===== config.mk =====
export PLATFORM = ihp-sg13g2
export DESIGN_NAME = mul8_seq_ctrl
export DESIGN_NICKNAME = d
export VERILOG_FILES = /design/src/rtl/mul8_seq_ctrl.sv
export SDC_FILE = /design/constraint.sdc
export NUM_CORES = 1
export LEC_CHECK = 0
export BUFFER_PORTS_ARGS = -buffer_cell sg13g2_buf_2
export CORE_MARGIN = 30
export CORE_UTILIZATION = 53
export CTS_CLUSTER_DIAMETER = 50
export DETAILED_ROUTE_END_ITERATION = 10
export PLACE_DENSITY_LB_ADDON = 0.1
export SETUP_SLACK_MARGIN = 0.05
export SLEW_MARGIN = 5
export SYNTH_ARGS = -nofsm -noshare
export SYNTH_HDL_FRONTEND = slang
export SYNTH_SLANG_ARGS = --single-unit

===== constraint.sdc =====
create_clock -name clk -period 2.05 [get_ports clk]
set_clock_uncertainty 0.2 [all_clocks]
set_input_delay 0.3075 -clock clk [delete_from_list [all_inputs] [get_ports clk]]
set_output_delay 0.3075 -clock clk [all_outputs]
set_load 0.01 [all_outputs]

===== src/rtl/mul8_seq_ctrl.sv =====
// Sequencer for an unsigned 8x8 -> 16-bit multiply built from one shared 4x4
// multiplier: four nibble-pair products are accumulated over four cycles.
module mul8_seq_ctrl #(
    parameter int HALF_W = 4
) (
    input  logic                  clk,
    input  logic                  rst_n,
    input  logic                  start,
    input  logic [2*HALF_W-1:0]   a,
    input  logic [2*HALF_W-1:0]   b,
    output logic [HALF_W-1:0]     mul_m,
    output logic [HALF_W-1:0]     mul_q,
    input  logic [2*HALF_W-1:0]   mul_p,
    output logic                  busy,
    output logic                  done,
    output logic [4*HALF_W-1:0]   product
);

    localparam int W  = 2 * HALF_W;
    localparam int PW = 2 * W;

    typedef enum logic [2:0] {
        IDLE,
        PP0,
        PP1,
        PP2,
        PP3
    } state_t;

    state_t          state;
    logic [W-1:0]    a_r;
    logic [W-1:0]    b_r;
    logic [PW-1:0]   acc;
    logic [PW-1:0]   p_ext;

    assign p_ext = {{(PW-W){1'b0}}, mul_p};
    assign busy  = (state != IDLE);

    // Operands are captured at acceptance so input changes mid-operation are harmless.
    always_ff @(posedge clk or negedge rst_n) begin
        if (!rst_n) begin
            state   <= IDLE;
            a_r     <= '0;
            b_r     <= '0;
            acc     <= '0;
            done    <= 1'b0;
            product <= '0;
        end else begin
            done <= 1'b0;
            case (state)
                IDLE: begin
                    if (start) begin
                        a_r   <= a;
                        b_r   <= b;
                        acc   <= '0;
                        state <= PP0;
                    end
                end
                PP0: begin
                    acc   <= acc + p_ext;
                    state <= PP1;
                end
                PP1: begin
                    acc   <= acc + (p_ext << HALF_W);
                    state <= PP2;
                end
                PP2: begin
                    acc   <= acc + (p_ext << HALF_W);
                    state <= PP3;
                end
                PP3: begin
                    product <= acc + (p_ext << W);
                    done    <= 1'b1;
                    state   <= IDLE;
                end
                default: state <= IDLE;
            endcase
        end
    end

    always_comb begin
        mul_m = '0;
        mul_q = '0;
        case (state)
            PP0: begin
                mul_m = a_r[HALF_W-1:0];
                mul_q = b_r[HALF_W-1:0];
            end
            PP1: begin
                mul_m = a_r[W-1:HALF_W];
                mul_q = b_r[HALF_W-1:0];
            end
            PP2: begin
                mul_m = a_r[HALF_W-1:0];
                mul_q = b_r[W-1:HALF_W];
            end
            PP3: begin
                mul_m = a_r[W-1:HALF_W];
                mul_q = b_r[W-1:HALF_W];
            end
            default: begin
                mul_m = '0;
                mul_q = '0;
            end
        endcase
    end

endmodule

* Word level (Yosys, flattened, before mapping)
Index checks and enable logic that the tools add are counted.
** Operators by class
- Add/sub/neg operators :: 3
- Equality and inequality tests :: 5
- Muxes and demuxes :: 7
- Reductions and logical operators :: 10
** Operator list (number)
- one-hot mux 16 bit (3 select lines) :: 1
- adder 16 x 12 -> 16 bit :: 1
- adder 16 bit :: 1
- adder 16 x 8 -> 16 bit :: 1
- two-way mux 16 bit :: 1
- one-hot mux 4 bit (2 select lines) :: 2
- one-hot mux 3 bit (4 select lines) :: 1
- OR reduction 2 bit :: 5
- == test 3 x 2 -> 1 bit, second input constant :: 2
- nonzero test 3 bit :: 2
- AND reduction 2 bit :: 2
- == test 3 x 1 -> 1 bit, second input constant :: 1
- == test 3 bit, second input constant :: 1
- zero test 3 bit :: 1
- two-way mux 3 bit :: 1
- != test 2 bit, second input constant :: 1
- two-way mux 1 bit :: 1
** Storage, ports and cells
- Register bits :: 52
- Word-level logic and storage cells :: 31

* Depth between registers and ports, before layout
Gate-level depths: netlist of the first run.
- Word-level depth :: 4
- Gate-level depth with buffers :: 11
- Mapped depth without buffers :: 9

* Worst setup path before layout of the first run
OpenSTA, ideal clock, no wires.
- Path type :: input port to flip-flop
- From :: input port mul_p[4]
- To :: register acc[11]
- Library setup time :: 124 ps
- Arrival :: 1635 ps
- Setup slack :: 91 ps
- Stages on the path :: 11
- Path buffers :: 2
- Cell sequence :: buf_4 or2_2 nand3_1 a21oi_2 o21ai_1 a221oi_1 a21o_1 buf_8 nand3_1 mux2_1 or4_1
** On the way
- Cells in the longest elaborated chain, start to end :: 2
** RTL lines
- start: declaration :: line 13 : input logic [2*HALF_W-1:0] mul_p,
- adder 16 x 8 -> 16 bit or adder 16 x 12 -> 16 bit (tied branches) :: line 60, 64, 68
- one-hot mux 16 bit (3 select lines) (*) :: line 50 : case (state)
- end signal: assignment :: line 60 : acc <= acc + p_ext;
- end signal: assignment :: line 64 : acc <= acc + (p_ext << HALF_W);
- end signal: assignment :: line 68 : acc <= acc + (p_ext << HALF_W);
- end: declaration :: line 33 : logic [PW-1:0] acc;
Mark *: on every way between the ends. The rest lies on a longest branch, timed or not.
A chain may end at the register's enable or synchronous reset.

* Worst setup path in the final report of the first run
- From :: register acc[1]
- To :: register acc[11]
** On the way
- Cells in the longest elaborated chain, start to end :: 2
** RTL lines (line)
- adder 16 x 8 -> 16 bit or adder 16 x 12 -> 16 bit (tied branches) :: 60, 64, 68
- one-hot mux 16 bit (3 select lines) (*) :: 50
Marks and branches as above.

==> results by group, run 1 <==
STA
  – Slew Viols, Final: 0
  – Relative slew margins: 88.40%
  – RSZ-0062 raised after global routing: no
  – Setup-failing EPs final: 0
  – Fin crit period: about 1.9 ns
  – Max Clk Rate: between 500 and 600 MHz
  – Worst slew pin tran: roughly 0.29 ns
  – Max-fanout violation count: 0
  – Crit share post-route: 90.98%
  – Final TNS setup: 0 ns
  – Final hold vios: 0

Power and ir drop
  – Cell leakage power: 0.3214 µW
  – Peak supply drop: 6.549 mV
  – Power per cell area: 668.8 nW/µm²

Detailed routing
  – WL final: 12840 µm
  – Vias per inst: 6.296
  – # DRC: 0
  – First DRT Iteration DRCs: ~220
  – Via count: approximately 3000
  – Pre-antenna DRT Iters: 4
  – Post-detailed-route wirelength per cell: around 27 µm
  – ANT nets after route: 0

Synthesis
  – Most common cell in the netlist: dfrbpq_1
  – Post-synthesis sequential area ratio: 39.99%
  – Post-synth top area share: approximately 40%
  – Synth unique cells: 30
  – Top_reg_cell synth: dfrbpq_1
  – Syn Inst Count: 412
  – Cell Area, Synth: 6370 µm²
  – FF+latch count, synth: 52
  – Synth top cells by count: dfrbpq_1, o21ai_1, nor2_1
  – Top cells by area, synth: dfrbpq_1, mux2_1, o21ai_1, xnor2_1, nor2_1
  – Yosys top cell by area: dfrbpq_1
  – Synth warn: 1
  – Synth Net Count: between 400 and 500
  – Avg Inst Size Synth: between 15 and 20 µm²

Floorplan
  – Die Height: 169.6 µm
  – Die area: 28780 µm²
  – Die X: ~170 µm
  – Starting Density: between 50% and 60%
  – Row cnt: 28
  – Core area: 11530 µm²
  – # Taps: 0
  – I/O pin total: between 50 and 60

Critical path
  – Crit Path Class: reg -> reg
  – CP arrival: 1.79 ns
  – CP endpoint kind: flop
  – WP data required: 1.98 ns
  – CP max FO: 5
  – Worst Setup Start Kind: flop

Clock network
  – CTS tree: done
  – Number of H-tree levels: 3
  – Clock Sinks: 52
  – Skew-Pair Late Insertion Delay: 0.24 ns
  – TritonCTS Buffers: 9
  – Clock transition at path regs: 0.06 ns
  – Clk buf depth: 2
  – CTS Root Cell: buf_4

Cells and area
  – Final instance area: 6864 µm²
  – Diodes inserted: 0
  – Register Area: between 2000 and 3000 µm²
  – Fin nets: 508
  – Share of post-route cells with drive strength above 1: 14.91%
  – Area occupied by multi-input gates: around 3300 µm²
  – Area delta synth->final: 7.747%
  – Filler Cells Inserted: 651

Placed design
  – Area after DPL: 6697 µm²
  – Input/output buffers: 52
  – Post-DP HPWL: between 10000 and 15000 µm
  – Routability cong.: 0.5186

GRT
  – Initial antenna violation count: 0
  – Total congestion overflow: 0
  – Largest net degree at the start of global routing: 9
  – Total global-route track usage: 6.002%
  – Vias in the first global route: 3007
  – First-pass GRT wire length: slightly below 20000 µm

Status
  – Status: finished, final reports clean

Min path
  – Hold/Removal Path Class: in -> reg

Flow run
  – Max-Cap Viols: 0
where the power goes:
group	internal (µW)	switching [µW]	total, µW
sequential	2000	252	2250
combinational	902	1040	1950
clock	168	229	398
metal layers:
| layer | vias to the layer above | global-route usage (%) | routed length (µm) |
|---|---|---|---|
| Metal5 | - | 0 | 0 |
| Metal1 | 1595 | - | - |
| Metal3 | 47 | 9.349 | 5597 |
| Metal2 | 1399 | 15.15 | 6949 |
| Metal4 | 0 | 0.1248 | 288 |
cell type report:
cell class,count,area share [%]
clock buffers,9,1.903
clock inverters,4,0.3172
inverters,16,1.269
multi-input cells,306,47.74
flip-flops and latches,52,37.17
repair buffers,96,11.60
critical path, stage by stage, from the launching register on:
cell and delay (ns):
dfrbpq_1 0.23, nand3_1 0.13, a21o_2 0.17, a21oi_2 0.08
o21ai_1 0.10, a221oi_1 0.23, a21o_1 0.18, nand3_1 0.11
mux2_1 0.15, or4_1 0.20
cells in the final DEF (no fill, tap or decap):
cell,netlist,final
nor2b_1,6,6
xnor2_1,21,21
buf_2,3,55
nand3_1,10,10
nand2_1,36,36
nand2b_1,3,3
dfrbpq_2,0,2
nor2_1,38,38
nand4_1,2,2
and3_1,2,2
mux2_1,34,34
and2_1,6,6
nand3b_1,2,2
or2_1,8,8
a21o_1,8,8
a22oi_1,22,22
a221oi_1,6,6
xor2_1,10,10
a21o_2,1,1
nor3_1,13,13
dfrbpq_1,52,50
o21ai_1,42,42
buf_1,18,41
or2_2,3,3
a21oi_1,26,26
a21oi_2,2,2
inv_1,16,20
buf_4,11,9
nor4_1,3,3
or4_1,2,2
stage by stage:
step	utilization [%]	cells	hold slack [ns]	worst slack, ns	total power, µW
finish	59.52	483	0.06096	0.1850	4591
detailed placement	58.07	469	0.09363	0.04779	4216
CTS	59.39	482	0.04655	0.1770	4611
floorplan	-	412	0.09996	0.09128	3690
global placement	58.07	469	0.09715	0.08370	4170
global route	59.52	483	0.03766	0.05513	4892
path summary, 6_finish.rpt:
| path | start | to | slack [ns] | depth (start not counted) |
|---|---|---|---|---|
| max reg2reg | acc[1] | acc[11] | 0.18 | 9 |
| max | acc[1] | acc[11] | 0.18 | 9 |
| min in group asynchronous | rst_n | b_r[1] | 0.10 | 1 |
| min reg2reg | product[12] | product[12] | 0.11 | 2 |
| max in group asynchronous | rst_n | a_r[0] | 1.01 | 3 |
| min | start | state[0] | 0.06 | 3 |
cells by family after synthesis:
logic type / count (synthesis) / synth area share, %
xor gates and xnor gates: 31 / 7.064
muxes: 34 / 9.685
AOI/OAI and AO/OA: 107 / 17.08
DFF: 52 / 39.99
buffers and inverters: 54 / 8.574
and+or+nand+nor: 134 / 17.60
what timing repair did:
action / in CTS / in global routing
endpoints found under the setup margin: 0 / 3
setup buffers: 0 / 1
resized for setup: 0 / 3
hold buffers: 0 / 0
registers in the layout (all words and copies together) (netlist names):
name	flops
a_r	8
done	1
state	3
product	16
acc	16
b_r	8
Note: power is estimated with default switching activity, not from simulation.
==> inputs of run 2 (changes only) <==
--- a/config.mk
+++ b/config.mk
@@ -6,8 +6,8 @@
 export NUM_CORES = 1
 export LEC_CHECK = 0
 export BUFFER_PORTS_ARGS = -buffer_cell sg13g2_buf_2
-export CORE_MARGIN = 30
-export CORE_UTILIZATION = 53
+export CORE_MARGIN = 20
+export CORE_UTILIZATION = 55
 export CTS_CLUSTER_DIAMETER = 50
 export DETAILED_ROUTE_END_ITERATION = 10
 export PLACE_DENSITY_LB_ADDON = 0.1
==> constraint.sdc (replaced) <==
create_clock -name clk -period 2 [get_ports clk]
set_clock_uncertainty 0.2 [all_clocks]
set_input_delay 0.3 -clock clk [delete_from_list [all_inputs] [get_ports clk]]
set_output_delay 0.3 -clock clk [all_outputs]
set_load 0.01 [all_outputs]
==> results by group, run 2 (same netlist as run 1, synthesis figures left out) <==
STA
  – Relative slew margins: 88.65% (+0.25 points)
  – Final TNS setup: 0 ns (unchanged)
  – Final hold vios: 0 (unchanged)
  – Max Clk Rate: 542.9 MHz (+1.3%)
  – Fin crit period: 1.842 ns (-0.02314 ns)
  – Crit share post-route: 92.10% (+1.1 points)
  – Worst slew pin tran: 0.2846 ns (-0.006274 ns)
  – Setup-failing EPs final: 0 (unchanged)
  – Max-fanout violation count: 0 (unchanged)
  – RSZ-0062 raised after global routing: yes
  – Slew Viols, Final: 0 (unchanged)

Clock network
  – Clk buf depth: 2 (unchanged)
  – TritonCTS Buffers: 9 (unchanged)
  – Clock transition at path regs: 0.06 ns (about the same)
  – # hold bufs at CTS: 0 (unchanged)
  – CTS Root Cell: buf_4
  – CTS tree: done
  – Number of H-tree levels: 3 (unchanged)
  – Clock Sinks: 52 (unchanged)
  – Skew-Pair Late Insertion Delay: 0.23 ns (about the same)

Critical path
  – Worst Setup Start Kind: flop
  – WP data required: 1.91 ns (-0.07 ns)
  – Reg2reg path depth: 11 (+2)
  – CP top delay family: compound AO/OA/AOI/OAI gates
  – Crit path buffers/inverters: 2 (+2)
  – Reg-to-reg setup timing slack: 0.16 ns (-0.03 ns)
  – Slowest stage cell, crit path: dfrbpq_1
  – CP max FO: 5 (unchanged)
  – CP endpoint kind: flop
  – Crit Path Class: reg -> reg
  – CP cell instances: buf_1, nand3_1, a21oi_1, o21ai_1, a21oi_1, a21oi_1, o21ai_1, buf_2, xnor2_1, a22oi_1, o21ai_1
  – Crit path largest cell delay: 0.24 ns (about the same)
  – R2r startpoint: acc[4]
  – CP arrival: 1.75 ns (-0.04 ns)
  – R2r endpoint: acc[10]

Detailed routing
  – WL final: 12800 µm (-0.26%)
  – Top sig layer: Metal5
  – Metal2 WL: 6744 µm (-3.0%)
  – # DRC: 0 (unchanged)
  – Post-detailed-route wirelength per cell: 26.02 µm (-2.1%)
  – ANT nets after route: 0 (unchanged)
  – WL Metal4: 473 µm (+64%)
  – Via count: 3143 (+3.4%)
  – Vias per inst: 6.388 (+1.5%)
  – Routed wl Metal3: 5569 µm (-0.50%)
  – First DRT Iteration DRCs: 186 (-16%)
  – Pre-antenna DRT Iters: 4 (unchanged)

Min path
  – Hold/Removal Path Class: in -> async

Status
  – Status: finished, final reports clean

Power and ir drop
  – Cell leakage power: 0.2822 µW (-12%)
  – Seq pwr share: 48.8% (-0.2 points)
  – Overall power: 4726 µW (+2.9%)
  – Part of the power in the clock network: 8.5% (-0.2 points)
  – Peak supply drop: 7.012 mV (+7.1%)
  – Power per cell area: 681.5 nW/µm² (+1.9%)
  – Int Power: 3155 µW (+2.9%)
  – Logic pwr share: 42.7% (+0.3 points)
  – Switching share of power: 33.23% (about the same)
  – Psw: 1570 µW (+3.0%)

Cells and area
  – Most frequent cells in the layout: buf_2, dfrbpq_1, buf_1
  – Final core utilization: 63.48% (+4.0 points)
  – Largest registers: acc: 16 flops, product: 16 flops
  – Diodes inserted: 0 (unchanged)
  – Area delta synth->final: 8.858%
  – Share of post-route cells with drive strength above 1: 15.04% (+0.13 points)
  – Fin nets: 517 (+1.8%)
  – Final std cells w/o fill: 492 (+1.9%)
  – Most common library cell in the layout ignoring fill and taps: buf_2

Floorplan
  – Die X: 147.6 µm (-13%)
  – Row cnt: 27 (-3.6%)
  – Starting Density: 58.31% (+3.1 points)
  – # Taps: 0 (unchanged)
  – Core area: 10920 µm² (-5.3%)
  – Die area: 21790 µm² (-24%)
  – I/O pin total: 53 (unchanged)
  – Die Height: 147.6 µm (-13%)

Placed design
  – Input/output buffers: 52 (unchanged)
  – Post-DP HPWL: 10090 µm (-2.7%)
  – Routability cong.: 0.4847 (-6.5%)
  – Placed cell count: 478 (+1.9%)

GRT
  – Largest net degree at the start of global routing: 9 (unchanged)
  – Total global-route track usage: 8.085% (+2.1 points)
  – Initial antenna violation count: 0 (unchanged)
  – Total congestion overflow: 0 (unchanged)
  – First-pass GRT wire length: 20100 µm (+2.1%)
  – Vias in the first global route: 3130 (+4.1%)

Flow run
  – Max-Cap Viols: 0 (unchanged)
## run 2: cell count changes in the layout (fill, tap and decap cells not counted), sizes merged
cell / before / now
buf: 105 / 114
## run 2: stage by stage
step           cell area (µm²)  setup slack (ns)  hold WS [ns]
6_report                  6935            0.1581       0.05630
5_1_grt                   6935           0.04130       0.03055
4_1_cts                   6918            0.1079       0.04459
3_5_place_dp              6766           0.02105       0.08878
3_3_place_gp              6766           0.05004       0.08666
2_1_floorplan             6370           0.05919       0.09996
## run 2: metal layers
layer   vias up  GRT usage [%]
Metal5        -              0
Metal4        2              0
Metal3       99          12.72
Metal2     1427          20.57
Metal1     1615              -
## run 2: worst max path at each step
stage / start / to / slack, ns / cells past startpoint
2_1_floorplan: mul_p[4] / acc[11] / 0.06 / 11
3_3_place_gp: mul_p[2] / acc[11] / 0.05 / 10
3_5_place_dp: mul_p[2] / acc[11] / 0.02 / 10
4_1_cts: acc[2] / acc[11] / 0.11 / 9
5_1_grt: acc[4] / acc[10] / 0.04 / 11
6_report: acc[4] / acc[10] / 0.16 / 11
## run 2: repair_timing
item | in CTS | in global routing
setup endpoints to repair | 0 | 10
setup buffers | 0 | 1
gates resized for setup | 0 | 3
hold endpoints to repair | 0 | 0
## run 2: power by group through the flow
stage	combinational [µW]	clock, µW	sequential [µW]
after floorplan	1570	0	2210
after global placement	1960	0	2310
after detailed placement	2000	0	2330
after CTS	2010	417	2310
after global routing	2220	455	2340
final	2020	402	2310
## run 2: final cells by class
| type | instances | area (µm²) |
|---|---|---|
| Multi-Input combinational cell | 306 | 3280 |
| Inverter | 16 | 87.09 |
| Timing Repair Buffer | 105 | 863.7 |
| Clock buffer | 9 | 130.6 |
| Sequential cell | 52 | 2551 |
| Clock inverter | 4 | 21.77 |
| Fill cell | 589 | 3990 |
==> inputs of run 3 (changes only) <==
--- a/config.mk
+++ b/config.mk
@@ -11,6 +11,7 @@
 export CTS_CLUSTER_DIAMETER = 50
 export DETAILED_ROUTE_END_ITERATION = 10
 export PLACE_DENSITY_LB_ADDON = 0.1
+export REMOVE_ABC_BUFFERS = 1
 export SETUP_SLACK_MARGIN = 0.05
 export SLEW_MARGIN = 5
 export SYNTH_ARGS = -nofsm -noshare
==> results by group, run 3 (same netlist as run 1, synthesis figures left out) <==
Status
  – Status: finished, final reports clean

Detailed routing
  – ANT nets after route: 0 (unchanged)
  – WL Metal4: 346 µm (-27%)
  – # DRC: 0 (unchanged)
  – Pre-antenna DRT Iters: 4 (unchanged)
  – Via count: 3063 (-2.5%)
  – Metal2 WL: 6415 µm (-4.9%)
  – First DRT Iteration DRCs: 153 (-18%)
  – Post-detailed-route wirelength per cell: 25.05 µm (-3.7%)
  – WL final: 12120 µm (-5.3%)
  – Routed wl Metal3: 5353 µm (-3.9%)
  – Vias per inst: 6.329 (-0.93%)

Critical path
  – Reg-to-reg setup timing slack: 0.17 ns (about the same)
  – CP endpoint kind: flop
  – Crit path buffers/inverters: 0 (-2)
  – CP top delay family: compound AO/OA/AOI/OAI gates
  – CP max FO: 6 (+1)
  – Slowest stage cell, crit path: dfrbpq_1
  – WP data required: 1.90 ns (about the same)
  – Crit path largest cell delay: 0.26 ns (+0.02 ns)
  – CP cell instances: nand3_1, a21oi_1, o21ai_1, a21oi_1, a21oi_1, o21ai_1, xnor2_1, a22oi_1, o21ai_1
  – Worst Setup Start Kind: flop
  – Crit Path Class: reg -> reg
  – CP arrival: 1.73 ns (-0.02 ns)

Clock network
  – Number of H-tree levels: 3 (unchanged)
  – TritonCTS Buffers: 9 (unchanged)
  – # hold bufs at CTS: 0 (unchanged)
  – Clk buf depth: 2 (unchanged)
  – Clock Sinks: 52 (unchanged)
  – Skew-Pair Late Insertion Delay: 0.23 ns (about the same)
  – CTS Root Cell: buf_4
  – Clock transition at path regs: 0.05 ns (about the same)
  – CTS tree: done

Cells and area
  – Area delta synth->final: 8.032%
  – Final std cells w/o fill: 484 (-1.6%)
  – Filler Cells Inserted: 587 (-0.34%)
  – Fin nets: 509 (-1.5%)
  – Most frequent cells in the layout: buf_2, dfrbpq_1, o21ai_1
  – Largest registers: acc: 16 flops, product: 16 flops
  – Share of post-route cells with drive strength above 1: 15.50% (+0.46 points)
  – Final instance area: 6882 µm² (-0.76%)
  – Diodes inserted: 0 (unchanged)
  – Most common library cell in the layout ignoring fill and taps: buf_2

Placed design
  – Placed cell count: 470 (-1.7%)
  – Post-DP HPWL: 9607 µm (-4.8%)
  – Routability cong.: 0.5055 (+4.3%)
  – Input/output buffers: 52 (unchanged)
  – Worst slack, placed: 0.003709 ns (-0.01734 ns)
  – Area after DPL: 6711 µm² (-0.80%)

Power and ir drop
  – Power per cell area: 679.0 nW/µm² (-0.37%)
  – Peak supply drop: 6.116 mV (-13%)
  – Psw: 1533 µW (-2.4%)
  – Int Power: 3140 µW (-0.50%)
  – Cell leakage power: 0.2837 µW (+0.55%)
  – Part of the power in the clock network: 8.6% (about the same)
  – Switching share of power: 32.80% (-0.42 points)
  – Logic pwr share: 42.2% (-0.5 points)
  – Seq pwr share: 49.2% (+0.4 points)

Floorplan
  – I/O pin total: 53 (unchanged)
  – Die area: 21790 µm² (unchanged)
  – Die Height: 147.6 µm (unchanged)
  – # Taps: 0 (unchanged)
  – Die X: 147.6 µm (unchanged)
  – Row cnt: 27 (unchanged)
  – Starting Density: 58.31% (unchanged)
  – Core area: 10920 µm² (unchanged)

STA
  – Max-fanout violation count: 0 (unchanged)
  – Final worst slack: 0.1728 ns (+0.01475 ns)
  – Final hold vios: 0 (unchanged)
  – Worst slew pin tran: 0.3215 ns (+0.03698 ns)
  – Max Clk Rate: 547.3 MHz (+0.81%)
  – Fin crit period: 1.827 ns (-0.01475 ns)
  – Relative slew margins: 87.18% (-1.5 points)
  – Slew Viols, Final: 0 (unchanged)
  – RSZ-0062 raised after global routing: no
  – Crit share post-route: 91.36% (-0.74 points)
  – Setup-failing EPs final: 0 (unchanged)

Min path
  – Hold/Removal Path Class: in -> reg

Flow run
  – Max-Cap Viols: 0 (unchanged)

GRT
  – Total congestion overflow: 0 (unchanged)
  – Largest net degree at the start of global routing: 9 (unchanged)
  – Total global-route track usage: 7.808% (-0.28 points)
  – Vias in the first global route: 3190 (+1.9%)
  – Initial antenna violation count: 0 (unchanged)
  – First-pass GRT wire length: 19740 µm (-1.8%)
[run 3: changes by cell type in the layout (fill, tap and decap cells not counted), sizes merged]
cell,previous run,this run
buf,114,106
[run 3: area by class of cell]
class	count	area (µm²)	area share (%)
Inverter	16	87.09	1.265
Clock inverter	4	21.77	0.3164
Timing Repair Buffer	97	807.4	11.73
Sequential cell	52	2551	37.07
Multi-Input combinational cell	306	3284	47.72
Clock buffer	9	130.6	1.898
[run 3: metrics by stage]
step                TNS (ns)  utilization (%)  power, µW  hold WS [ns]
floorplan             -3.593                -       3579       0.09998
global placement           0            61.43       4232       0.09273
detailed placement         0            61.43       4282       0.09807
CTS                        0            62.83       4691       0.04402
global route               0            63.00       4986       0.03572
finish                     0            63.00       4673       0.05787
[run 3: final timing paths]
kind | cells after the start | startpoint | endpoint
max in group asynchronous | 3 | rst_n | product[2]
setup reg to reg | 9 | acc[5] | acc[10]
min in group asynchronous | 1 | rst_n | product[15]
hold reg to reg | 2 | product[12] | product[12]
setup / recovery | 9 | acc[5] | acc[10]
hold / removal | 3 | start | state[0]
[run 3: what timing repair did]
item | 4_1_cts | 5_1_grt
endpoints found under the setup margin | 0 | 5
resized for setup | 0 | 3
setup buffers | 0 | 1
[run 3: worst register-to-register path, stage by stage (launching register included)]
cell      delay (ns)
dfrbpq_1        0.26
nand3_1         0.11
a21oi_1         0.12
o21ai_1         0.12
a21oi_1         0.16
a21oi_1         0.17
o21ai_1         0.21
xnor2_1         0.14
a22oi_1         0.09
o21ai_1         0.11
[run 3: power by group through the flow]
stage	Clock, µW	Sequential [µW]	Combinational (µW)
6_report	402	2300	1970
5_1_grt	449	2350	2190
4_1_cts	413	2300	1980
3_5_place_dp	0	2320	1960
3_3_place_gp	0	2300	1940
2_1_floorplan	0	2330	1250
[run 3: metal layers]
layer	GRT usage (%)	part of all wire (%)
Metal5	0	0.058
Metal2	19.86	53
Metal4	0	2.9
Metal3	12.29	44
